**config.mk**
```make
export PLATFORM = asap7
export DESIGN_NAME = rename_freelist_ctrl_flat
export DESIGN_NICKNAME = d
export VERILOG_FILES = /design/src/rtl/rename_freelist_ctrl_if.sv /design/src/rtl/rename_freelist_ctrl.sv /design/src/flat_wrapper.sv
export SDC_FILE = /design/constraint.sdc
export NUM_CORES = 1
export LEC_CHECK = 0
export BUFFER_PORTS_ARGS = -buffer_cell BUFx2_ASAP7_75t_R
export CAP_MARGIN = 10
export CORE_MARGIN = 2.5
export CORE_UTILIZATION = 40
export CORNER = BC
export DETAILED_ROUTE_END_ITERATION = 8
export GPL_TIMING_DRIVEN = 0
export PLACE_DENSITY = 0.61
export SKIP_LAST_GASP = 1
export SYNTH_ARGS = -nofsm -noshare
export SYNTH_HDL_FRONTEND = slang
export SYNTH_SLANG_ARGS = --single-unit
```
**constraint.sdc**
```tcl
# times in ps, capacitances in fF
create_clock -name clk -period 770 [get_ports clk]
set_clock_uncertainty 20 [all_clocks]
set_input_delay 115.5 -clock clk [delete_from_list [all_inputs] [get_ports clk]]
set_output_delay 115.5 -clock clk [all_outputs]
set_load 5 [all_outputs]
```
**src/rtl/rename_freelist_ctrl_if.sv**
```systemverilog
// Bundle of rename/commit/branch signals between the pipeline and the free-list controller.
// Handshakes: alloc_gnt and ckpt_gnt are combinational replies to alloc_req/ckpt_req in the same
// cycle; a transfer happens at the rising edge where both req and gnt are 1. rel_valid, ckpt_free
// and recover are fire-and-forget: they take effect at the next edge and have no acknowledge.
interface rename_freelist_ctrl_if #(
    parameter int TAG_W  = 6,
    parameter int CKPT_W = 2
);
    logic              alloc_req;
    logic              alloc_gnt;
    logic [TAG_W-1:0]  alloc_tag;
    logic              rel_valid;
    logic [TAG_W-1:0]  rel_tag;
    logic              ckpt_req;
    logic              ckpt_gnt;
    logic [CKPT_W-1:0] ckpt_id;
    logic              ckpt_free;
    logic              recover;
    logic [CKPT_W-1:0] recover_id;
    logic [TAG_W:0]    free_count;
    logic              ready;
    logic              err;

    modport master (
        output alloc_req, rel_valid, rel_tag, ckpt_req, ckpt_free, recover, recover_id,
        input  alloc_gnt, alloc_tag, ckpt_gnt, ckpt_id, free_count, ready, err
    );

    modport slave (
        input  alloc_req, rel_valid, rel_tag, ckpt_req, ckpt_free, recover, recover_id,
        output alloc_gnt, alloc_tag, ckpt_gnt, ckpt_id, free_count, ready, err
    );
endinterface

```
**src/rtl/rename_freelist_ctrl.sv**
```systemverilog
// Physical-register free list for rename: one alloc and one release per cycle, with
// branch checkpoints of the head pointer for single-cycle mispredict recovery.
module rename_freelist_ctrl #(
    parameter int PHYS_REGS  = 64,
    parameter int ARCH_REGS  = 32,
    parameter int CKPT_DEPTH = 4,
    parameter int TAG_W      = 6
) (
    input logic                  clk,
    input logic                  rst_n,
    rename_freelist_ctrl_if.slave bus
);
    localparam int CKPT_W = (CKPT_DEPTH > 1) ? $clog2(CKPT_DEPTH) : 1;
    localparam int PTR_W  = TAG_W + 1;
    localparam int N_FREE = PHYS_REGS - ARCH_REGS;

    typedef enum logic {ST_INIT, ST_RUN} state_t;

    state_t              state_q, state_d;
    logic [PTR_W-1:0]    head_q, tail_q, free_count;
    logic [TAG_W-1:0]    mem [PHYS_REGS];
    logic [PTR_W-1:0]    snap_q [CKPT_DEPTH];
    logic [CKPT_DEPTH-1:0] ckpt_valid_q, ckpt_valid_d, squash;
    logic [CKPT_W-1:0]   ckpt_head_q, ckpt_tail_q, rec_off;
    logic                err_q;

    logic run, alloc_gnt, ckpt_gnt, list_full;
    logic rel_ok, rel_err, rec_ok, rec_err, free_ok, free_err;
    logic             wr_en;
    logic [TAG_W-1:0] wr_data;

    always_comb begin
        state_d = state_q;
        if (state_q == ST_INIT && tail_q == PTR_W'(N_FREE - 1)) state_d = ST_RUN;
    end

    assign run        = (state_q == ST_RUN);
    assign free_count = tail_q - head_q;
    assign list_full  = (free_count == PTR_W'(N_FREE));

    assign alloc_gnt = bus.alloc_req & run & ~bus.recover & (free_count != '0);
    assign ckpt_gnt  = bus.ckpt_req & run & ~bus.recover & ~ckpt_valid_q[ckpt_tail_q];

    assign rel_ok   = bus.rel_valid & run & ~list_full;
    assign rel_err  = bus.rel_valid & (~run | list_full);
    assign rec_ok   = run & bus.recover & ckpt_valid_q[bus.recover_id];
    assign rec_err  = run & bus.recover & ~ckpt_valid_q[bus.recover_id];
    assign free_ok  = run & ~bus.recover & bus.ckpt_free & ckpt_valid_q[ckpt_head_q];
    assign free_err = run & ~bus.recover & bus.ckpt_free & ~ckpt_valid_q[ckpt_head_q];

    // Squash the recovered checkpoint and everything younger: age is distance from ckpt_head.
    assign rec_off = bus.recover_id - ckpt_head_q;
    always_comb begin
        squash = '0;
        for (int i = 0; i < CKPT_DEPTH; i++) begin
            squash[i] = ((CKPT_W'(i) - ckpt_head_q) >= rec_off);
        end
    end

    always_comb begin
        ckpt_valid_d = ckpt_valid_q;
        if (rec_ok) begin
            ckpt_valid_d = ckpt_valid_q & ~squash;
        end else begin
            if (free_ok)  ckpt_valid_d[ckpt_head_q] = 1'b0;
            if (ckpt_gnt) ckpt_valid_d[ckpt_tail_q] = 1'b1;
        end
    end

    assign wr_en   = (state_q == ST_INIT) | rel_ok;
    assign wr_data = (state_q == ST_INIT) ? (TAG_W'(ARCH_REGS) + tail_q[TAG_W-1:0]) : bus.rel_tag;

    // Storage has no reset; INIT fills every entry before it can be read.
    always_ff @(posedge clk) begin
        if (wr_en) mem[tail_q[TAG_W-1:0]] <= wr_data;
    end

    always_ff @(posedge clk or negedge rst_n) begin
        if (!rst_n) begin
            state_q      <= ST_INIT;
            head_q       <= '0;
            tail_q       <= '0;
            ckpt_valid_q <= '0;
            ckpt_head_q  <= '0;
            ckpt_tail_q  <= '0;
            err_q        <= 1'b0;
            for (int i = 0; i < CKPT_DEPTH; i++) snap_q[i] <= '0;
        end else begin
            state_q      <= state_d;
            ckpt_valid_q <= ckpt_valid_d;
            err_q        <= err_q | rel_err | rec_err | free_err;
            if (wr_en) tail_q <= tail_q + 1'b1;
            if (rec_ok)         head_q <= snap_q[bus.recover_id];
            else if (alloc_gnt) head_q <= head_q + 1'b1;
            if (rec_ok) begin
                ckpt_tail_q <= bus.recover_id;
            end else begin
                if (free_ok) ckpt_head_q <= ckpt_head_q + 1'b1;
                // Snapshot includes this cycle's allocation so the branch keeps its own tag.
                if (ckpt_gnt) begin
                    snap_q[ckpt_tail_q] <= head_q + PTR_W'(alloc_gnt);
                    ckpt_tail_q         <= ckpt_tail_q + 1'b1;
                end
            end
        end
    end

    assign bus.alloc_gnt  = alloc_gnt;
    assign bus.alloc_tag  = mem[head_q[TAG_W-1:0]];
    assign bus.ckpt_gnt   = ckpt_gnt;
    assign bus.ckpt_id    = ckpt_tail_q;
    assign bus.free_count = free_count;
    assign bus.ready      = run;
    assign bus.err        = err_q;
endmodule

```
**src/flat_wrapper.sv**
```systemverilog
// flat-port wrapper written by rule: the top's interface ports become plain ports
module rename_freelist_ctrl_flat 
#(
    parameter int PHYS_REGS  = 64,
    parameter int ARCH_REGS  = 32,
    parameter int CKPT_DEPTH = 4,
    parameter int TAG_W      = 6
)
  (clk, rst_n, bus_alloc_req, bus_rel_valid, bus_rel_tag, bus_ckpt_req, bus_ckpt_free, bus_recover, bus_recover_id, bus_alloc_gnt, bus_alloc_tag, bus_ckpt_gnt, bus_ckpt_id, bus_free_count, bus_ready, bus_err);
  rename_freelist_ctrl_if #(.TAG_W(TAG_W)) bus_i ();
  input logic clk;
  input logic rst_n;
  input wire logic [$bits(bus_i.alloc_req)-1:0] bus_alloc_req;
  input wire logic [$bits(bus_i.rel_valid)-1:0] bus_rel_valid;
  input wire logic [$bits(bus_i.rel_tag)-1:0] bus_rel_tag;
  input wire logic [$bits(bus_i.ckpt_req)-1:0] bus_ckpt_req;
  input wire logic [$bits(bus_i.ckpt_free)-1:0] bus_ckpt_free;
  input wire logic [$bits(bus_i.recover)-1:0] bus_recover;
  input wire logic [$bits(bus_i.recover_id)-1:0] bus_recover_id;
  output wire logic [$bits(bus_i.alloc_gnt)-1:0] bus_alloc_gnt;
  output wire logic [$bits(bus_i.alloc_tag)-1:0] bus_alloc_tag;
  output wire logic [$bits(bus_i.ckpt_gnt)-1:0] bus_ckpt_gnt;
  output wire logic [$bits(bus_i.ckpt_id)-1:0] bus_ckpt_id;
  output wire logic [$bits(bus_i.free_count)-1:0] bus_free_count;
  output wire logic [$bits(bus_i.ready)-1:0] bus_ready;
  output wire logic [$bits(bus_i.err)-1:0] bus_err;
  assign bus_i.alloc_req = bus_alloc_req;
  assign bus_i.rel_valid = bus_rel_valid;
  assign bus_i.rel_tag = bus_rel_tag;
  assign bus_i.ckpt_req = bus_ckpt_req;
  assign bus_i.ckpt_free = bus_ckpt_free;
  assign bus_i.recover = bus_recover;
  assign bus_i.recover_id = bus_recover_id;
  assign bus_alloc_gnt = bus_i.alloc_gnt;
  assign bus_alloc_tag = bus_i.alloc_tag;
  assign bus_ckpt_gnt = bus_i.ckpt_gnt;
  assign bus_ckpt_id = bus_i.ckpt_id;
  assign bus_free_count = bus_i.free_count;
  assign bus_ready = bus_i.ready;
  assign bus_err = bus_i.err;
  rename_freelist_ctrl #(.PHYS_REGS(PHYS_REGS), .ARCH_REGS(ARCH_REGS), .CKPT_DEPTH(CKPT_DEPTH), .TAG_W(TAG_W)) u_core (.clk(clk), .rst_n(rst_n), .bus(bus_i));
endmodule
```
==> metrics.txt, run 1 <==
Synth Register Bits=436; crit path DAT=509 ps; total track usage=11.3%; setup violators final=0; Compound-Gate Fraction of Synth Area=31.5%; DR iter-0 viols=669; drt pass-1 iters=4; area delta synth->final=6.55%; VDD IR max=2.20 mV; period utilization=83.7%; reg2reg start=u_core.head_q[1]$_DFFE_PN0P_; Post-CTS Setup Repair Bufs=0; Worst Reg2Reg Path Length in Cells=15; netlist area before placement=338 sq um; power density cells=4540 nW/um^2; Detailed Route WL=11.4 mm; M2 wire length=4.09 mm; count of cell types in the netlist=42; CP endpoint kind=output pin; vias in the first global route=22,600; XOR/XNOR share of the synthesized area=1.16%; YS warnings=1; I/O pin count=34; max frequency=1.55 GHz; Hold Vio Cnt, Final=0; leakage power=0.255 uW; hold depth=1; most frequent cells in the layout=AOI21x1, DFFHQNx1, BUFx2, AND3x1, OA21x2; Cell Rows=106; HP Start=u_core.mem[58][1]$_DFFE_PP_; status=finished clean; Final WS setup=125 ps; Slew @ Worst Pin=209 ps; Residual DRC=0; routed len/inst=3.82 microns; max_slew headroom=34.6%; DR WL M4=1.64 mm; hold_ws=15.8 ps; count of pins over their slew limit=0; Async SR Flop Fraction=11.9%; total power=1640 uW; adder-cell area share of the yosys netlist=0.216%; Worst-Skew Late Latency=77 ps; fraction of the mapped netlist area in simple logic gates=20.1%; RSZ-0062 raised after global routing=false; Seq/Total Area, Yosys=38.9%; commonest non-fill, non-tap cell in the layout=AOI21x1; routability cong.=0.660; ANT nets after route=0; # diodes=0; TritonCTS buffer count=24; Root Buffer=BUFx8; core area=830 sq um; Critical Path Start Type=register; H-tree depth=1; length of routed M3 wiring=5.22 mm; via count=26,700; Die Width=34.1 microns; largest family of logic cells by synthesized area=compound AO/OA/AOI/OAI gates; hold buffer count at CTS=0; CTS max path bufs=3; die area=1160 sq um; reg2reg setup slack=226 ps; CTS tree=built; reg2reg end=u_core.mem[53][5]$_DFFE_PP_; Util after Layout=43.4%; Die Y=34.1 microns; Critical Path Fanout Max=10; vias per cell=8.99; Worst Hold End=u_core.mem[58][1]$_DFFE_PP_; post-synthesis cell count=2,582; global-route wire length before repair=15.6 mm; largest net degree at the start of global routing=53; Crit path required time=635 ps; clock-pin slew on the worst setup and hold paths=17 ps; sinks on the clock net=436; detailed placement HPWL=8.10 mm; GRT overflow=0; WS Path Type=reg2out; Primary FF master, synth=DFFHQNx1; Nets=2,708; port bufs=33; setup_tns=0 ps; DP Worst Slack=219 ps; post-cts gate resize count=0; Min Clock Period, post-route=645 ps; Max Cap Violations=0; Synth Area per Inst=0.131 sq um; share of post-route cells with drive strength above 1=32.7%; Hold Path Class=reg2reg; initial core utilization=40.8%
## critical path: stages, from the launching register on
cell and delay, ps:
DFFASRHQNx1 39, BUFx2 27, INVx2 29, BUFx2 42, BUFx2 43, FAx1 40
XNOR2x1 26, XNOR2x1 19, OR3x1 26, AO21x1 20, OR4x1 26, BUFx2 22
OA21x2 24, BUFx2 21
## routing by layer
| metal | global-route usage, % | part of all wire, % | vias to the layer above |
|---|---|---|---|
| M4 | 4.48 | 14 | 241 |
| M5 | 2.55 | 3.4 | 22 |
| M3 | 21.7 | 46 | 2276 |
| M1 | - | - | 9094 |
| M7 | 0 | 0 | - |
| M6 | 0.201 | 0.22 | 2 |
| M2 | 26.1 | 36 | 15100 |
## cells by family (layout without fill, tap and decap cells)
family          count (synthesis)  count (layout)
compound gates                968             968
xor+xnor                       24              24
fa+ha+maj                       5               5
buf+inv                       415             490
flops                         436             436
other cells                     1              52
simple gates                  733             733
## sequential cells by signal, summed over array words and instances, names as in the netlist
name,flops
u_core.ckpt_head_q,2
u_core.head_q,7
u_core.tail_q,7
u_core.bus.ready,1
u_core.bus.ckpt_id,2
u_core.snap_q,28
u_core.ckpt_valid_q,4
u_core.bus.err,1
u_core.mem,384
## metrics by stage
step	instance area [sq um]	std cells
after floorplan	340	2633
after global placement	351	2932
after detailed placement	351	2932
after CTS	360	2974
after global routing	360	2974
final	360	2974
## power by group
part           switching [uW]  total (uW)  internal (uW)
combinational            97.4         158           60.9
clock                     313         648            335
sequential              0.958         831            830
total                     412        1640           1230
## worst max path at each step
stage / slack, ps / cells after the start / from / to
after CTS: 133 / 13 / u_core.head_q[1]$_DFFE_PN0P_ / bus_alloc_gnt
after global routing: 114 / 13 / u_core.head_q[1]$_DFFE_PN0P_ / bus_alloc_gnt
final: 125 / 13 / u_core.head_q[1]$_DFFE_PN0P_ / bus_alloc_gnt
after floorplan: 279 / 11 / u_core.head_q[0]$_DFFE_PN0P_ / bus_alloc_gnt
after global placement: 218 / 13 / u_core.head_q[1]$_DFFE_PN0P_ / bus_alloc_gnt
after detailed placement: 219 / 13 / u_core.head_q[1]$_DFFE_PN0P_ / bus_alloc_gnt
## cell usage after synthesis, types with 3 or more instances
| master | number | area (sq um) |
|---|---|---|
| XNOR2x1 | 3 | 0.525 |
| OR4x1 | 6 | 0.612 |
| XOR2x2 | 3 | 0.481 |
| MAJx2 | 4 | 0.525 |
| NAND3x1 | 3 | 0.481 |
| INVx1 | 164 | 7.17 |
| BUFx12f | 4 | 1.05 |
| BUFx2 | 214 | 15.6 |
| OR3x1 | 82 | 7.17 |
| AND3x1 | 228 | 19.9 |
| AND2x2 | 90 | 7.87 |
| OA211x2 | 170 | 19.8 |
| OAI21x1 | 53 | 6.18 |
| XNOR2x2 | 16 | 2.57 |
| AND4x1 | 51 | 5.21 |
| NAND2x2 | 18 | 2.62 |
| AOI21x1 | 391 | 45.6 |
| OR2x2 | 7 | 0.612 |
| OA21x2 | 224 | 22.9 |
| BUFx6f | 11 | 1.60 |
| NOR2x2 | 26 | 3.79 |
| NOR2x1 | 18 | 1.57 |
| INVx2 | 7 | 0.408 |
| DFFHQNx1 | 384 | 112 |
| DFFASRHQNx1 | 52 | 19.7 |
| AO221x1 | 5 | 0.729 |
| AO21x1 | 119 | 10.4 |
| BUFx3 | 11 | 0.962 |
| NAND2x1 | 201 | 17.6 |
## final cells by class
class | count | area, sq um
clock inverter | 4 | 0.539
multi-input combinational | 1730 | 179
buffer | 243 | 19.6
tap | 266 | 7.76
tie | 52 | 2.27
timing repair buffer | 33 | 2.41
fill | 4133 | 470
sequential | 436 | 132
clock buffer | 38 | 9.21
inverter | 172 | 7.65
No activity file was read; power rests on OpenSTA's default activity.
==> inputs of run 2 (changes only) <==
Settings changed: PLACE_DENSITY 0.61 to 0.63.
Clock period 770 ps to 535 ps, I/O delays scaled along.
==> run 2 against run 1 <==
  * Register-to-register slack lost 160 ps
  * Clock power grew 54%
  * Worst setup slack lost 120 ps
  * Cell count grew 0.13%
  * Sequential cell count is the same
  * Critical path depth shrank 1
==> metrics.txt, run 2 (synthesis gave the netlist of run 1 again) <==
total power=2430 uW; Worst Reg2Reg Path Length in Cells=13; Util after Layout=43.6%; die area=1160 sq um; reg2reg end=u_core.mem[19][4]$_DFFE_PP_; clock-pin slew on the worst setup and hold paths=17 ps; largest net degree at the start of global routing=53; reg2reg setup slack=70 ps; crit path DAT=430 ps; Crit path required time=435 ps; max frequency=1.88 GHz; placed insts=2,932; core area=830 sq um; placed inst area=351 sq um; WS Path Type=reg2out; Min Clock Period, post-route=531 ps; via count=26,800; Root Buffer=BUFx8; DR iter-0 viols=627; global-route wire length before repair=15.5 mm; Hold Path Class=in2async; Critical Path Fanout Max=19; # diodes=0; H-tree depth=1; Critical Path Start Type=register; length of routed M3 wiring=5.31 mm; GRT overflow=0; CTS max path bufs=3; DR WL M4=1.58 mm; I/O pin count=34; reg2reg start=u_core.head_q[1]$_DFFE_PN0P_; drt pass-1 iters=6; area delta synth->final=6.91%; routability cong.=0.657; Die Width=34.1 microns; Hold Vio Cnt, Final=0; M2 wire length=3.94 mm; CTS tree=built; Largest register FFs=384; Slew @ Worst Pin=176 ps; commonest non-fill, non-tap cell in the layout=AOI21x1; Worst-Skew Late Latency=79 ps; leakage power=0.257 uW; Detailed Route WL=11.2 mm; port bufs=33; vias in the first global route=22,700; VDD IR max=4.16 mV; Residual DRC=0; routed len/inst=3.78 microns; vias per cell=8.99; share of post-route cells with drive strength above 1=32.8%; period utilization=99.2%; setup violators final=0; status=finished clean; detailed placement HPWL=8.16 mm; max_slew headroom=45.1%; power density cells=6720 nW/um^2; TritonCTS buffer count=25; Max Cap Violations=0; most frequent cells in the layout=AOI21x1, DFFHQNx1, BUFx2, AND3x1, OA21x2; initial core utilization=40.8%; Final Cell Area=362 sq um; CP endpoint kind=output pin; Cell Rows=106; sinks on the clock net=436; count of pins over their slew limit=0; Nets=2,710; Die Y=34.1 microns; total track usage=11.2%; ANT nets after route=0; final std cells w/o fill=2,978
-- run 2: cell types whose count changed in the layout (fill, tap and decap cells not counted), sizes merged --
cell | previous run | this run
INV | 175 | 182
BUF | 314 | 312
CKINVDC | 1 | 0
-- run 2: repair_timing --
item                                    in CTS  in global routing
hold endpoints to repair                     1                  0
cloned                                       0                  0
setup buffers                                1                  2
gates resized for setup                      5                  3
endpoints found under the setup margin       1                  1
hold buffers                                 1                  0
pin swaps                                    1                  1
-- run 2: worst max path at each step --
| stage | start | to | slack, ps | depth (start not counted) |
|---|---|---|---|---|
| floorplan | u_core.head_q[0]$_DFFE_PN0P_ | bus_alloc_gnt | 80 | 11 |
| global placement | u_core.head_q[1]$_DFFE_PN0P_ | u_core.mem[53][5]$_DFFE_PP_ | 10 | 15 |
| detailed placement | u_core.head_q[1]$_DFFE_PN0P_ | u_core.mem[53][5]$_DFFE_PP_ | 6 | 15 |
| CTS | u_core.head_q[1]$_DFFE_PN0P_ | bus_alloc_gnt | 0.6 | 12 |
| global route | u_core.head_q[1]$_DFFE_PN0P_ | bus_alloc_gnt | -0.6 | 12 |
| finish | u_core.head_q[1]$_DFFE_PN0P_ | bus_alloc_gnt | 4 | 12 |
-- run 2: critical path: stages (launching register included) --
cell         delay, ps
DFFASRHQNx1         40
BUFx2               31
INVx4               18
BUFx10              27
FAx1                29
XNOR2x1             24
XNOR2x1             18
OR3x1               26
AO21x1              21
OR4x1               26
BUFx2               22
OA21x2              26
BUFx2               21
-- run 2: cell type report --
| type | instances | area [sq um] |
|---|---|---|
| Fill cell | 4101 | 468 |
| Tap cell | 266 | 7.76 |
| Buffer | 240 | 19.5 |
| Tie cell | 52 | 2.27 |
| Sequential cell | 436 | 132 |
| Timing Repair Buffer | 37 | 2.74 |
| Clock inverter | 10 | 0.875 |
| Clock buffer | 35 | 9.81 |
| Inverter | 172 | 7.70 |
| Multi-Input combinational cell | 1730 | 179 |
-- run 2: report_power, final --
group | switching [uW] | total, uW | internal, uW
combinational | 139 | 227 | 88.3
sequential | 1.54 | 1200 | 1200
clock | 470 | 1000 | 534
total | 610 | 2430 | 1820
-- run 2: through the flow --
step                      setup WS, ps  TNS [ps]  hold WS (ps)
after floorplan                   79.6         0          14.7
after global placement            9.51         0          15.4
after detailed placement          6.50         0          15.8
after CTS                        0.645         0          11.6
after global routing            -0.594    -0.594          8.68
final                             4.27         0          13.9
-- run 2: routing by layer --
| metal | global-route usage (%) | up-vias | part of all wire [%] |
|---|---|---|---|
| M2 | 25.2 | 15100 | 35 |
| M3 | 22.3 | 2363 | 47 |
| M6 | 0 | 0 | 0.062 |
| M4 | 4.05 | 249 | 14 |
| M5 | 2.58 | 10 | 3.6 |
| M7 | 0 | - | 0 |
| M1 | - | 9102 | - |
==> inputs of run 3 (changes only) <==
--- a/constraint.sdc
+++ b/constraint.sdc
@@ -5,2 +5,2 @@
 set_output_delay 80.25 -clock clk [all_outputs]
-set_load 5 [all_outputs]
+set_load 1 [all_outputs]
==> run 3 against run 2 <==
  * Via count about the same
  * Worst setup slack better by 5.8 ps
  * Power down 0.27%
  * Core utilization barely moved
  * Critical path type unchanged
  * Critical endpoint unchanged
==> metrics.txt, run 3 (synthesis gave the netlist of run 1 again) <==
largest net degree at the start of global routing=53; VDD IR max=4.16 mV; Critical Path Start Type=register; CP endpoint kind=output pin; routability cong.=0.657; Critical Path Fanout Max=19; ANT nets after route=0; status=finished clean; Hold Vio Cnt, Final=0; Util after Layout=43.6%; setup_tns=0 ps; max frequency=1.91 GHz; RSZ-0062 raised after global routing=false; Multi-input gate area=179 sq um; detailed placement HPWL=8.16 mm; length of routed M3 wiring=5.31 mm; placed inst area=351 sq um; Root Buffer=BUFx8; Hold Path Class=in2async; Final Cell Area=362 sq um; Worst-Skew Late Latency=79 ps; Nets=2,710; period utilization=98.1%; initial core utilization=40.8%; Detailed Route WL=11.2 mm; share of post-route cells with drive strength above 1=32.8%; max_slew headroom=45.1%; H-tree depth=1; I/O pin count=34; Residual DRC=0; Slew @ Worst Pin=176 ps; power density cells=6700 nW/um^2; Cell Rows=106; global-route wire length before repair=15.5 mm; crit path DAT=425 ps; CTS tree=built; CTS max path bufs=3; via count=26,800; sinks on the clock net=436; Min Clock Period, post-route=525 ps; Filler cells=4,100; Max Cap Violations=0; total track usage=11.2%; Die Y=34.1 microns; most frequent cells in the layout=AOI21x1, DFFHQNx1, BUFx2, AND3x1, OA21x2; commonest non-fill, non-tap cell in the layout=AOI21x1; vias per cell=8.99; leakage power=0.257 uW; GRT overflow=0; setup violators final=0; vias in the first global route=22,700; core area=830 sq um; clock-pin slew on the worst setup and hold paths=17 ps; DR iter-0 viols=627; port bufs=33; Crit path required time=435 ps; routed len/inst=3.78 microns; M2 wire length=3.94 mm; drt pass-1 iters=6; die area=1160 sq um; area delta synth->final=6.91%; total power=2420 uW; count of pins over their slew limit=0; Sequential Area=132 sq um; WS Path Type=reg2out; # diodes=0; DR WL M4=1.58 mm; Die Width=34.1 microns; Largest register FFs=384; TritonCTS buffer count=25
-- run 3: changes by cell type in the layout (fill, tap and decap cells not counted) --
cell   before  now
INVx2       6    7
INVx3       7    6
-- run 3: what timing repair did --
| item | CTS | global route |
|---|---|---|
| pin swaps | 1 | 1 |
| gates resized for setup | 4 | 3 |
| hold buffers | 1 | 0 |
| endpoints found under the setup margin | 1 | 1 |
| setup buffers | 1 | 2 |
| hold endpoints to repair | 1 | 0 |
-- run 3: area by class of cell --
class,instances,share of cell area [%]
Timing Repair Buffer,37,0.758
Buffer,240,5.38
Clock buffer,35,2.71
Tap cell,266,2.14
Tie cell,52,0.629
Multi-Input combinational cell,1730,49.6
Clock inverter,10,0.242
Inverter,172,2.12
Sequential cell,436,36.4
-- run 3: worst paths after layout --
check	slack, ps	startpoint	cells past startpoint	endpoint
setup / recovery	10	u_core.head_q[1]$_DFFE_PN0P_	12	bus_alloc_gnt
hold / removal	14	rst_n	1	u_core.bus.ckpt_id[1]$_DFFE_PN0P_
setup reg to reg	70	u_core.head_q[1]$_DFFE_PN0P_	13	u_core.mem[19][4]$_DFFE_PP_
hold reg to reg	16	u_core.mem[28][5]$_DFFE_PP_	1	u_core.mem[28][5]$_DFFE_PP_
max in group asynchronous	438	rst_n	1	u_core.tail_q[4]$_DFFE_PN0P_
min in group clk	15	bus_rel_valid	3	u_core.bus.err$_DFF_PN0_
-- run 3: worst max-delay path, cell delays in order (launching register included) --
cell and delay (ps):
DFFASRHQNx1 40, BUFx2 31, INVx4 18, BUFx10 27
FAx1 29, XNOR2x1 24, XNOR2x1 18, OR3x1 26
AO21x1 21, OR4x1 26, BUFx2 22, OA21x2 26
BUFx2 16
-- run 3: per-stage QoR --
stage	hold WS, ps	instances	worst slack, ps
floorplan	14.7	2633	120
global placement	15.4	2932	9.51
detailed placement	15.8	2932	6.50
CTS	11.6	2976	0.463
global route	8.68	2978	5.22
finish	14.0	2978	10.1
-- run 3: report_power, final --
group / internal, uW / switching, uW / leakage, uW / total, uW
Combinational: 88.1 / 132 / 0.186 / 220
Clock: 534 / 470 / 0.0104 / 1000
Sequential: 1200 / 1.54 / 0.0601 / 1200
Total: 1820 / 604 / 0.257 / 2420
-- run 3: routing by layer --
| layer | track usage [%] | up-vias | part of all wire [%] |
|---|---|---|---|
| M7 | 0 | - | 0 |
| M6 | 0 | 0 | 0.062 |
| M5 | 2.58 | 10 | 3.6 |
| M4 | 4.05 | 249 | 14 |
| M3 | 22.3 | 2363 | 47 |
| M2 | 25.2 | 15100 | 35 |
| M1 | - | 9102 | - |
